<file path="src/rtl/puf_resp_serializer_if.sv">
// Bit-stream bundle: PUF completion/response on one side, valid/ready bit
// handshake toward the NIST test input on the other.
interface puf_resp_serializer_if #(
  parameter int RESPONSE_WIDTH = 6
);
  logic                      done;
  logic [RESPONSE_WIDTH-1:0] raw_response;
  logic                      xor_response;
  logic                      bit_out;
  logic                      bit_valid;
  logic                      bit_ready;

  modport master (
    output done, raw_response, xor_response, bit_ready,
    input  bit_out, bit_valid
  );

  modport slave (
    input  done, raw_response, xor_response, bit_ready,
    output bit_out, bit_valid
  );
endinterface

</file>
<file path="src/rtl/puf_resp_serializer.sv">
// Captures one PUF response bit per done rising edge into a bit FIFO and streams it out.
// Optional von Neumann debiaser ahead of the FIFO when VON_NEUMANN_EN is defined.
module puf_resp_serializer #(
  parameter int RESPONSE_WIDTH = 6,
  parameter int DEPTH          = 16,
  parameter int CNT_W          = $clog2(DEPTH) + 1
) (
  input  logic                clk,
  input  logic                rst,
  input  logic                enable,
  input  logic                use_xor,
  input  logic [2:0]          bit_sel,
  puf_resp_serializer_if.slave bus,
  output logic [CNT_W-1:0]    fifo_count,
  output logic                overflow,
  output logic [7:0]          drop_count
);

  localparam int AW = $clog2(DEPTH);

  logic             done_q;
  logic             cap_evt;
  logic             cap_vld;
  logic             cap_bit;
  logic             raw_sel;
  logic             sel_bit;
  logic             push_req;
  logic             push_bit;

  logic [DEPTH-1:0] mem;
  logic [AW-1:0]    wr_ptr;
  logic [AW-1:0]    rd_ptr;
  logic [AW-1:0]    rd_nxt;
  logic [CNT_W-1:0] count;
  logic [CNT_W-1:0] count_nxt;
  logic [CNT_W-1:0] cnt_after_pop;
  logic             full;
  logic             pop;
  logic             push;
  logic             drop;
  logic             head_vld;

  // Out-of-range indices fall back to bit 0.
  always_comb begin
    raw_sel = bus.raw_response[0];
    for (int i = 1; i < RESPONSE_WIDTH; i++) begin
      if (int'(bit_sel) == i) raw_sel = bus.raw_response[i];
    end
  end

  assign sel_bit = use_xor ? bus.xor_response : raw_sel;
  assign cap_evt = bus.done && !done_q && enable;

  always_ff @(posedge clk) begin
    if (rst) begin
      done_q  <= 1'b0;
      cap_vld <= 1'b0;
      cap_bit <= 1'b0;
    end else begin
      done_q  <= bus.done;
      cap_vld <= cap_evt;
      if (cap_evt) cap_bit <= sel_bit;
    end
  end

`ifdef VON_NEUMANN_EN
  // state   | meaning
  // VN_EMPTY| no first bit held; next capture becomes vn_first
  // VN_HOLD | vn_first valid; next capture completes the pair
  typedef enum logic {VN_EMPTY, VN_HOLD} vn_state_t;

  vn_state_t vn_state;
  vn_state_t vn_state_nxt;
  logic      vn_first;

  always_ff @(posedge clk) begin
    if (rst) vn_state <= VN_EMPTY;
    else     vn_state <= vn_state_nxt;
  end

  always_ff @(posedge clk) begin
    if (rst)                                             vn_first <= 1'b0;
    else if (vn_state == VN_EMPTY && cap_vld && enable) vn_first <= cap_bit;
  end

  always_comb begin
    vn_state_nxt = vn_state;
    if (!enable)      vn_state_nxt = VN_EMPTY;
    else if (cap_vld) vn_state_nxt = (vn_state == VN_EMPTY) ? VN_HOLD : VN_EMPTY;
  end

  // Pair 01 emits 0, pair 10 emits 1: the emitted bit equals the first bit.
  always_comb begin
    push_req = 1'b0;
    push_bit = vn_first;
    if (vn_state == VN_HOLD && cap_vld && enable && (cap_bit != vn_first))
      push_req = 1'b1;
  end
`else
  assign push_req = cap_vld;
  assign push_bit = cap_bit;
`endif

  assign full = (count == CNT_W'(DEPTH));
  assign pop  = bus.bit_valid && bus.bit_ready;
  assign push = push_req && (!full || pop);
  assign drop = push_req && full && !pop;

  // Pointers wrap naturally because DEPTH is a power of two.
  assign rd_nxt        = pop ? rd_ptr + AW'(1) : rd_ptr;
  assign cnt_after_pop = count - CNT_W'(pop);
  assign head_vld      = (cnt_after_pop != '0);

  always_comb begin
    count_nxt = count;
    case ({push, pop})
      2'b10:   count_nxt = count + CNT_W'(1);
      2'b01:   count_nxt = count - CNT_W'(1);
      default: count_nxt = count;
    endcase
  end

  always_ff @(posedge clk) begin
    if (push) mem[wr_ptr] <= push_bit;
  end

  // The output register reads the pre-push array, so a fresh bit shows at
  // the head one cycle after it is written.
  always_ff @(posedge clk) begin
    if (rst) begin
      wr_ptr        <= '0;
      rd_ptr        <= '0;
      count         <= '0;
      bus.bit_valid <= 1'b0;
      bus.bit_out   <= 1'b0;
      overflow      <= 1'b0;
      drop_count    <= 8'd0;
    end else begin
      if (push) wr_ptr <= wr_ptr + AW'(1);
      rd_ptr        <= rd_nxt;
      count         <= count_nxt;
      bus.bit_valid <= head_vld;
      bus.bit_out   <= head_vld ? mem[rd_nxt] : 1'b0;
      if (drop) begin
        overflow <= 1'b1;
        if (drop_count != 8'hFF) drop_count <= drop_count + 8'd1;
      end
    end
  end

  assign fifo_count = count;

endmodule

</file>
<file path="src/flat_wrapper.sv">
// flat-port wrapper written by rule: the top's interface ports become plain ports
module puf_resp_serializer_flat 
#(
  parameter int RESPONSE_WIDTH = 6,
  parameter int DEPTH          = 16,
  parameter int CNT_W          = $clog2(DEPTH) + 1
)
  (clk, rst, enable, use_xor, bit_sel, fifo_count, overflow, drop_count, bus_done, bus_raw_response, bus_xor_response, bus_bit_ready, bus_bit_out, bus_bit_valid);
  puf_resp_serializer_if #(.RESPONSE_WIDTH(RESPONSE_WIDTH)) bus_i ();
  input  logic clk;
  input  logic rst;
  input  logic enable;
  input  logic use_xor;
  input  logic [2:0] bit_sel;
  output logic [CNT_W-1:0] fifo_count;
  output logic overflow;
  output logic [7:0] drop_count;
  input wire logic [$bits(bus_i.done)-1:0] bus_done;
  input wire logic [$bits(bus_i.raw_response)-1:0] bus_raw_response;
  input wire logic [$bits(bus_i.xor_response)-1:0] bus_xor_response;
  input wire logic [$bits(bus_i.bit_ready)-1:0] bus_bit_ready;
  output wire logic [$bits(bus_i.bit_out)-1:0] bus_bit_out;
  output wire logic [$bits(bus_i.bit_valid)-1:0] bus_bit_valid;
  assign bus_i.done = bus_done;
  assign bus_i.raw_response = bus_raw_response;
  assign bus_i.xor_response = bus_xor_response;
  assign bus_i.bit_ready = bus_bit_ready;
  assign bus_bit_out = bus_i.bit_out;
  assign bus_bit_valid = bus_i.bit_valid;
  puf_resp_serializer #(.RESPONSE_WIDTH(RESPONSE_WIDTH), .DEPTH(DEPTH), .CNT_W(CNT_W)) u_core (.clk(clk), .rst(rst), .enable(enable), .use_xor(use_xor), .bit_sel(bit_sel), .bus(bus_i), .fifo_count(fifo_count), .overflow(overflow), .drop_count(drop_count));
endmodule
</file>
<file path="config.mk">
export PLATFORM = ihp-sg13g2
export DESIGN_NAME = puf_resp_serializer_flat
export DESIGN_NICKNAME = d
export VERILOG_FILES = /design/src/rtl/puf_resp_serializer_if.sv /design/src/rtl/puf_resp_serializer.sv /design/src/flat_wrapper.sv
export SDC_FILE = /design/constraint.sdc
export NUM_CORES = 1
export LEC_CHECK = 0
export BUFFER_PORTS_ARGS = -buffer_cell sg13g2_buf_2
export CORE_UTILIZATION = 41
export DETAILED_ROUTE_END_ITERATION = 8
export GPL_ROUTABILITY_DRIVEN = 0
export GPL_TIMING_DRIVEN = 1
export SLEW_MARGIN = 15
export SYNTH_ARGS = -nofsm -noshare
export SYNTH_HDL_FRONTEND = slang
export SYNTH_SLANG_ARGS = --single-unit
</file>
<file path="constraint.sdc">
create_clock -name clk -period 1.1 [get_ports clk]
set_input_delay 0.275 -clock clk [delete_from_list [all_inputs] [get_ports clk]]
set_output_delay 0.275 -clock clk [all_outputs]
set_load 0.05 [all_outputs]
</file>
==> summary.txt, run 1 <==
Floorplan
  • Die Ht: 134.9 um
  • Core Area: 9765 um2
  • Die X: 134.9 um
  • TAP cells: 0
  • Row count: 26
  • Die area: roughly 18000 um2
  • Starting density of the core: 41.92%
  • Top Ports: 32

Timing
  • Final Hold Viols: 0
  • Fmax: 873.2 MHz
  • Setup TNS: -0.3927 ns
  • Final worst slack: -0.04515 ns
  • Fin crit share: 104.1%
  • Max-fanout violation count: 0
  • Min Hold Slack: 0.1979 ns
  • RSZ-0062 raised after global routing: yes
  • Count of final setup violators: 20
  • Tmin final: 1.145 ns
  • Slew margin rel.: 92.20%
  • Worst-Margin Slew: 0.1956 ns
  • Slew Viols, Final: 0
  • Clock Skew: 0.005834 ns

GRT
  • GRT Metal4 Usage: 0%
  • Metal3 GRT Util: 9.204%
  • Total GRT Usage: under 10%
  • GR peak layer: Metal2
  • Total global routing overflow: 0
  • First-pass GRT wire length: 11370 um
  • Antenna violations before repair: 0
  • GR Util Metal2: around 14%
  • Vias in the first global route: 1888
  • Largest net degree at the start of global routing: 9

Routing
  • Final WL: 7069 um
  • Post-route ant nets: 0
  • Via count: 1848
  • First drt pass iteration count: 4
  • 1st-iter DRT viols: 106
  • Residual DRC count: 0
  • Wire length per cell: approximately 20 um
  • Post-DR vias/cell: 5.235

Setup path
  • Worst endpoint required time: 1.21 ns
  • CP Capture Type: register
  • CP Launch Type: register
  • Worst path arrival time: about 1.3 ns
  • WS Path Type: register to register
  • Crit-path max FO: 5

Place
  • Port buffer count: 31
  • HPWL after DPL: 5363 um
  • Dpl cell area: 4921 um2

Clocking
  • Root buf cell: buf_4
  • Clock slew at the register clock pins of the worst setup and hold paths: 0.05 ns
  • CTS H-Tree Depth: 3
  • Clk Latency, worst-skew pair: roughly 0.23 ns
  • CTS sink count: 43
  • Hold-fix buffers at CTS: 0
  • CTS max path bufs: 2
  • CTS Buf Count: 9
  • CTS tree: done

Yosys
  • Multiplexer share of the synthesized area: 10.73%
  • Main combinational cell family by area after synthesis: simple AND/OR/NAND/NOR gates
  • Avg Inst Size Synth: 17.64 um2
  • Register area share after synthesis: 51.46%
  • Area share of xor/xnor cells in the synthesized design: 6.738%
  • Post-synthesis simple-gate area fraction: 20.79%
  • Synth Flop Type: dfrbpq_1
  • Complex-gate fraction of the synthesized area: 7.709%
  • Post-Syn Instances: ~230
  • Mapped cell area: 4093 um2
  • FF+latch count, synth: 43
  • Unique masters post-synth: 31
  • Yosys Warn Count: 1

Worst hold path
  • Hold Crit Class: input pin to register

Cells and area
  • Filler cell count: 571
  • Most common cell after layout, fill and taps aside: tiehi
  • Area Growth Syn to Fin: 27.88%
  • Most frequent cells in the layout: tiehi, buf_2, dfrbpq_1
  • Multi-input gate area: 1950 um2
  • Design area: 5235 um2
  • Nets: 366
  • Register Area: 2121 um2
  • Layout cell share with drive strength beyond 1: between 20% and 30%
  • Antenna cells: 0

Status
  • Failing checks: setup timing
  • Status: finished with violations

Pwr
  • PwrDens: 680.3 nW/um2
  • Worst ir drop on vdd: 4116 uV
  • LEAKAGE: 0.3044 uW

Run
  • # Max-Cap Violations: 0
-- cell families (layout without fill, tap and decap cells) --
kind of cell	after synthesis	count (layout)
muxes	23	23
AOI/OAI and AO/OA	32	32
DFF	43	43
and+or+nand+nor	99	99
xor gates and xnor gates	19	19
buffers and inverters	15	94
other	1	43
-- area by class of cell --
type | instances | area share [%]
clock inverters | 5 | 0.5199
repair buffers | 73 | 12.51
inverters | 7 | 0.7279
flip-flops and latches | 43 | 40.52
multi-input cells | 173 | 37.26
clock buffers | 9 | 2.496
tie cells | 43 | 5.962
-- sequential cells by signal, indices dropped and copies added (netlist names) --
signal,cells
u_core.mem,16
u_core.cap_bit,1
u_core.bus.bit_valid,1
u_core.wr_ptr,4
u_core.fifo_count,5
u_core.rd_ptr,4
u_core.bus.bit_out,1
u_core.drop_count,8
u_core.overflow,1
u_core.cap_vld,1
u_core.done_q,1
-- final timing paths --
path	depth (start not counted)	to	slack, ns	start
max reg2reg	8	u_core.mem[5]	-0.05	u_core.fifo_count[1]
min	2	u_core.bus.bit_valid	0.20	rst
max	8	u_core.mem[5]	-0.05	u_core.fifo_count[1]
min reg2reg	2	u_core.overflow	0.30	u_core.overflow
-- per-stage QoR --
step | util (%) | worst slack, ns | cells | power [uW]
3_5_place_dp | 50.39 | -0.1448 | 332 | 2869
6_report | 53.60 | -0.04515 | 353 | 3561
2_1_floorplan | - | -0.1072 | 274 | 2685
5_1_grt | 53.60 | -0.1827 | 353 | 3706
4_1_cts | 52.97 | -0.06237 | 351 | 3560
3_3_place_gp | 50.39 | -0.1549 | 332 | 2860
-- power by group --
group	switching, uW	internal [uW]
Clock	359	314
Sequential	37.0	2230
Combinational	354	264
-- routing by layer --
metal | wire (um) | share of wire (%)
Metal4 | 80 | 1.1
Metal5 | 0 | 0
Metal2 | 3753 | 53
Metal3 | 3235 | 46
-- critical path: stages, from the launching register on --
cell,delay [ns]
dfrbpq_2,0.19
nor4_2,0.17
buf_1,0.12
nand3_1,0.07
buf_4,0.10
nand3_1,0.05
or2_2,0.13
nor2_1,0.07
mux2_1,0.14
-- cells in the mapped netlist, drive strengths merged (3+ instances only) --
cell	n	share of area, %
or2	5	1.1
xnor2	8	2.8
a22oi	4	1.1
and2	3	0.66
mux2	22	9.8
nor2b	5	1.1
buf	8	1.5
nand3b	3	0.93
o21ai	13	2.9
dfrbpq	43	51
nand2b	4	0.89
nand3	9	2.0
a21oi	12	2.8
nand2	16	2.8
nor2	38	6.7
nor3	5	1.1
inv	7	0.93
nand4	5	1.3
xor2	11	3.9
-- what timing repair did --
| item | in CTS | in global routing |
|---|---|---|
| resized for setup | 11 | 12 |
| endpoints found under the hold margin | 0 | 0 |
| pin swaps | 10 | 7 |
| endpoints found under the setup margin | 26 | 31 |
| setup buffers | 8 | 3 |
No activity file was read; power rests on OpenSTA's default activity.
==> inputs of run 2 (changes only) <==
--- a/config.mk
+++ b/config.mk
@@ -10,6 +10,7 @@
 export DETAILED_ROUTE_END_ITERATION = 8
 export GPL_ROUTABILITY_DRIVEN = 0
 export GPL_TIMING_DRIVEN = 1
+export REMOVE_ABC_BUFFERS = 1
 export SLEW_MARGIN = 15
 export SYNTH_ARGS = -nofsm -noshare
 export SYNTH_HDL_FRONTEND = slang
==> summary.txt, run 2 (synthesis gave the netlist of run 1 again) <==
Setup path
  • Reg-to-Reg End: u_core.drop_count[3] (was u_core.mem[5])
  • Worst r2r path cells: 8 (unchanged)
  • Highest-delay cell along the critical path: dfrbpq_2 (unchanged)
  • CP Launch Type: register (unchanged)
  • Crit-path max FO: 6 (was 5)
  • WS Path Type: register to register (unchanged)
  • Worst path arrival time: 1.28 ns (was 1.26 ns)
  • CP max stage delay: 0.19 ns (about the same)
  • Delay-heaviest family, CP: simple AND/OR/NAND/NOR gates (unchanged)
  • Worst endpoint required time: 1.21 ns (about the same)
  • CP Capture Type: register (unchanged)
  • Buf/Inv on CP: 2 (unchanged)
  • Flop-to-flop setup slack: -0.07 ns (was -0.05 ns)
  • Cells along the critical path: nor4_2 > nand4_1 > buf_2 > a21oi_2 > buf_1 > nand2_2 > xor2_1 > nor2_1 (was nor4_2 > buf_1 > nand3_1 > buf_4 > nand3_1 > or2_2 > nor2_1 > mux2_1)
  • Critical R2R Launch: u_core.fifo_count[0] (was u_core.fifo_count[1])

Cells and area
  • Register Area: 2112 um2 (was 2121 um2)
  • Most frequent cells in the layout: tiehi, dfrbpq_1, buf_2 (was tiehi, buf_2, dfrbpq_1)
  • Top reg by flops: u_core.mem (unchanged)
  • Largest register FFs: 16 (unchanged)
  • Layout cell share with drive strength beyond 1: 23.76% (was 22.95%)
  • Most common cell after layout, fill and taps aside: tiehi (unchanged)
  • Multi-input gate area: 1981 um2 (was 1950 um2)
  • Fin util: 55.07% (was 53.60%)
  • Nets: 375 (was 366)
  • Design area: 5378 um2 (was 5235 um2)
  • Antenna cells: 0 (unchanged)
  • Final Non-Filler Cells: 362 (was 353)
  • Area Growth Syn to Fin: 31.38% (was 27.88%)
  • Filler cell count: 550 (was 571)

Clocking
  • CTS H-Tree Depth: 3 (unchanged)
  • Clock slew at the register clock pins of the worst setup and hold paths: 0.04 ns (was 0.05 ns)
  • Root buf cell: buf_4 (unchanged)
  • CTS Buf Count: 9 (unchanged)
  • CTS tree: done (unchanged)
  • Clk Latency, worst-skew pair: 0.23 ns (about the same)
  • CTS sink count: 43 (unchanged)
  • CTS max path bufs: 2 (unchanged)

Floorplan
  • Die Ht: 134.9 um (unchanged)
  • Die X: 134.9 um (unchanged)
  • Starting density of the core: 41.92% (unchanged)
  • Top Ports: 32 (unchanged)
  • Core Area: 9765 um2 (unchanged)
  • Row count: 26 (unchanged)
  • TAP cells: 0 (unchanged)
  • Die area: 18200 um2 (unchanged)

Routing
  • Final WL: 7110 um (was 7069 um)
  • Post-DR vias/cell: 5.166 (was 5.235)
  • Metal2 Wirelength: 3844 um (was 3753 um)
  • First drt pass iteration count: 4 (unchanged)
  • Via count: 1870 (was 1848)
  • Metal4 routed WL: 48 um (was 80 um)
  • Residual DRC count: 0 (unchanged)
  • 1st-iter DRT viols: 136 (was 106)
  • Post-route ant nets: 0 (unchanged)
  • Metal3 Wirelength: 3217 um (was 3235 um)
  • Wire length per cell: 19.64 um (was 20.03 um)

Timing
  • Clock Skew: 0.003794 ns (was 0.005834 ns)
  • Tmin final: 1.168 ns (was 1.145 ns)
  • Slew margin rel.: 90.86% (was 92.20%)
  • Slew Viols, Final: 0 (unchanged)
  • Count of final setup violators: 25 (was 20)
  • Max-fanout violation count: 0 (unchanged)
  • Setup TNS: -0.8089 ns (was -0.3927 ns)
  • Worst-Margin Slew: 0.2292 ns (was 0.1956 ns)
  • Fin crit share: 106.2% (was 104.1%)
  • Fmax: 856.0 MHz (was 873.2 MHz)
  • Final worst slack: -0.06826 ns (was -0.04515 ns)
  • Final Hold Viols: 0 (unchanged)
  • RSZ-0062 raised after global routing: yes (unchanged)

GRT
  • First-pass GRT wire length: 11350 um (was 11370 um)
  • Total GRT Usage: 5.613% (was 5.692%)
  • Largest net degree at the start of global routing: 9 (unchanged)
  • Antenna violations before repair: 0 (unchanged)
  • Total global routing overflow: 0 (unchanged)
  • Vias in the first global route: 1946 (was 1888)

Worst hold path
  • Hold EP: u_core.bus.bit_valid (unchanged)
  • Hold Crit Class: input pin to register (unchanged)
  • Worst hold path startpoint: rst (unchanged)
  • Min-Delay Path Depth: 2 (unchanged)

Place
  • Placed insts: 340 (was 332)
  • Port buffer count: 31 (unchanged)
  • HPWL after DPL: 5425 um (was 5363 um)
  • Dpl cell area: 4984 um2 (was 4921 um2)

Pwr
  • PwrDens: 669.4 nW/um2 (was 680.3 nW/um2)
  • Worst ir drop on vdd: 3959 uV (was 4116 uV)
  • LEAKAGE: 0.2984 uW (was 0.3044 uW)

Status
  • Status: finished with violations (unchanged)
  • Failing checks: setup timing (unchanged)

Run
  • # Max-Cap Violations: 0 (unchanged)
run 2: cell types whose count changed in the layout (fill, tap and decap cells not counted), moves of 4 or more:
cell	previous run	this run
a21oi_1	11	6
a21oi_2	1	6
buf_1	29	36
buf_8	2	6
dfrbpq_1	35	40
dfrbpq_2	8	3
run 2: worst max-delay path by stage:
stage                         start  cells after the start              endpoint
3_3_place_gp          bus_bit_ready                      8         u_core.mem[2]
2_1_floorplan  u_core.bus.bit_valid                      5         u_core.mem[3]
5_1_grt        u_core.fifo_count[0]                      9      u_core.wr_ptr[3]
6_report       u_core.fifo_count[0]                      8  u_core.drop_count[3]
3_5_place_dp          bus_bit_ready                      8    u_core.bus.bit_out
4_1_cts        u_core.fifo_count[3]                      9      u_core.wr_ptr[3]
run 2: power breakdown:
part           internal, uW  switching [uW]
clock                   314             351
sequential             2230            38.1
combinational           293             375
total                  2840             765
run 2: cell type report:
class                      count  area share [%]
clock buffer                   9           2.429
clock inverter                 5          0.5061
inverter                       7          0.7085
multi-input combinational    173           36.84
sequential                    43           39.27
tie                           43           5.803
timing repair buffer          82           14.44
run 2: worst register-to-register path: stages, from the launching register on:
cell	delay [ns]
dfrbpq_2	0.19
nor4_2	0.18
nand4_1	0.13
buf_2	0.11
a21oi_2	0.13
buf_1	0.11
nand2_2	0.05
xor2_1	0.10
nor2_1	0.06
run 2: per-layer routing:
| layer | track usage, % | part of all wire [%] |
|---|---|---|
| Metal5 | 0 | 0 |
| Metal2 | 14.15 | 54 |
| Metal4 | 0 | 0.68 |
| Metal3 | 8.907 | 45 |
run 2: metrics by stage:
stage | total power [uW] | setup slack (ns) | hold WS (ns)
finish | 3600 | -0.06826 | 0.2067
global route | 3765 | -0.1899 | 0.1817
CTS | 3605 | -0.06638 | 0.2004
detailed placement | 2873 | -0.1775 | 0.2879
global placement | 2864 | -0.1607 | 0.2846
floorplan | 2664 | -0.3626 | 0.2957
run 2: timing repair:
action / 4_1_cts / 5_1_grt
gates resized for setup: 17 / 22
pin swaps: 22 / 18
hold buffers: 0 / 0
setup buffers: 12 / 8
setup endpoints to repair: 27 / 33
==> inputs of run 3 (changes only) <==
==> constraint.sdc (replaced) <==
create_clock -name clk -period 1.1 [get_ports clk]
set_input_delay 0.275 -clock clk [delete_from_list [all_inputs] [get_ports clk]]
set_output_delay 0.275 -clock clk [all_outputs]
set_load 0.005 [all_outputs]
==> summary.txt, run 3 (synthesis gave the netlist of run 1 again) <==
Status
  • Status: finished with violations (unchanged)
  • Failing checks: setup timing (unchanged)

Cells and area
  • Most common cell after layout, fill and taps aside: tiehi (unchanged)
  • Final Non-Filler Cells: 362 (unchanged)
  • Most frequent cells in the layout: tiehi, dfrbpq_1, buf_2 (unchanged)
  • Largest register FFs: 16 (unchanged)
  • Area Growth Syn to Fin: 31.25% (was 31.38%)
  • Nets: 375 (unchanged)
  • Layout cell share with drive strength beyond 1: 23.76% (unchanged)
  • Design area: 5372 um2 (was 5378 um2)
  • Antenna cells: 0 (unchanged)
  • Fin util: 55.02% (was 55.07%)
  • Top reg by flops: u_core.mem (unchanged)

Routing
  • Final WL: 7118 um (was 7110 um)
  • Post-route ant nets: 0 (unchanged)
  • First drt pass iteration count: 4 (unchanged)
  • Wire length per cell: 19.66 um (was 19.64 um)
  • Post-DR vias/cell: 5.185 (was 5.166)
  • Via count: 1877 (was 1870)
  • Residual DRC count: 0 (unchanged)
  • 1st-iter DRT viols: 139 (was 136)

Timing
  • Fin crit share: 107.1% (was 106.2%)
  • Final worst slack: -0.07854 ns (was -0.06826 ns)
  • Tmin final: 1.179 ns (was 1.168 ns)
  • Slew Viols, Final: 0 (unchanged)
  • Max-fanout violation count: 0 (unchanged)
  • Worst-Margin Slew: 0.2292 ns (unchanged)
  • Clock Skew: 0.003794 ns (about the same)
  • Min Hold Slack: 0.2088 ns (was 0.2067 ns)
  • RSZ-0062 raised after global routing: yes (unchanged)
  • Fmax: 848.5 MHz (was 856.0 MHz)
  • Final Hold Viols: 0 (unchanged)
  • Slew margin rel.: 90.86% (unchanged)
  • Count of final setup violators: 25 (unchanged)

Run
  • # Max-Cap Violations: 0 (unchanged)

Clocking
  • CTS H-Tree Depth: 3 (unchanged)
  • CTS Buf Count: 9 (unchanged)
  • Clk Latency, worst-skew pair: 0.23 ns (about the same)
  • CTS sink count: 43 (unchanged)
  • CTS tree: done (unchanged)
  • CTS max path bufs: 2 (unchanged)
  • Root buf cell: buf_4 (unchanged)
  • Clock slew at the register clock pins of the worst setup and hold paths: 0.04 ns (about the same)

Setup path
  • WS Path Type: register to register (unchanged)
  • Crit-path max FO: 6 (unchanged)
  • Worst endpoint required time: 1.21 ns (about the same)
  • CP Launch Type: register (unchanged)
  • Flop-to-flop setup slack: -0.08 ns (was -0.07 ns)
  • CP Capture Type: register (unchanged)
  • Worst path arrival time: 1.29 ns (was 1.28 ns)

Floorplan
  • Die area: 18200 um2 (unchanged)
  • Starting density of the core: 41.92% (unchanged)
  • Row count: 26 (unchanged)
  • Top Ports: 32 (unchanged)
  • Die Ht: 134.9 um (unchanged)
  • Core Area: 9765 um2 (unchanged)
  • Die X: 134.9 um (unchanged)
  • TAP cells: 0 (unchanged)

Pwr
  • LEAKAGE: 0.2986 uW (was 0.2984 uW)
  • Worst ir drop on vdd: 3780 uV (was 3959 uV)
  • PwrDens: 651.8 nW/um2 (was 669.4 nW/um2)

GRT
  • Antenna violations before repair: 0 (unchanged)
  • Total global routing overflow: 0 (unchanged)
  • Total GRT Usage: 5.613% (unchanged)
  • Vias in the first global route: 1946 (unchanged)
  • First-pass GRT wire length: 11350 um (unchanged)
  • Largest net degree at the start of global routing: 9 (unchanged)

Place
  • Placed insts: 340 (unchanged)
  • HPWL after DPL: 5425 um (unchanged)
  • Post-place setup slack: -0.1775 ns (unchanged)
  • Port buffer count: 31 (unchanged)
  • Dpl cell area: 4984 um2 (unchanged)

Worst hold path
  • Hold Crit Class: input pin to register (unchanged)
[run 3: worst max-delay path, cell delays in order (launching register included)]
cell and delay (ns):
dfrbpq_2 0.19, nor4_2 0.18, nand4_1 0.14, buf_2 0.11
a21oi_2 0.13, buf_1 0.11, nand2_2 0.05, xor2_1 0.10
nor2_1 0.06
[run 3: area by class of cell]
type                            instances  area (um2)
Sequential cell                        43        2112
Tie cell                               43       312.1
Fill cell                             550        4393
Clock inverter                          5       27.22
Clock buffer                            9       130.6
Multi-Input combinational cell        173        1981
Inverter                                7       38.10
Timing Repair Buffer                   82       771.1
[run 3: path summary, 6_finish.rpt]
| check | startpoint | end | depth (start not counted) |
|---|---|---|---|
| setup / recovery | u_core.fifo_count[0] | u_core.drop_count[3] | 8 |
| hold / removal | bus_done | u_core.done_q | 2 |
| setup reg to reg | u_core.fifo_count[0] | u_core.drop_count[3] | 8 |
| hold reg to reg | u_core.overflow | u_core.overflow | 2 |
[run 3: through the flow]
| step | TNS [ns] | power (uW) |
|---|---|---|
| final | -1.057 | 3502 |
| after global routing | -4.251 | 3663 |
| after CTS | -1.042 | 3508 |
| after detailed placement | -3.241 | 2776 |
| after global placement | -2.945 | 2767 |
| after floorplan | -2.276 | 2568 |
[run 3: timing repair]
item | 4_1_cts | 5_1_grt
setup buffers | 12 | 8
pin swaps | 22 | 18
hold buffers | 0 | 0
resized for setup | 17 | 21
setup endpoints to repair | 27 | 32
[run 3: power by group]
group / internal [uW] / switching (uW)
Sequential: 2230 / 38.4
Combinational: 286 / 282
Clock: 314 / 352
Total: 2830 / 673
[run 3: per-layer routing]
metal | up-vias | track usage, % | share of wire [%] | wire, um
Metal5 | - | 0 | 0 | 0
Metal4 | 0 | 0 | 0.70 | 50
Metal3 | 14 | 8.907 | 45 | 3221
Metal2 | 819 | 14.15 | 54 | 3846
Metal1 | 1044 | - | - | -
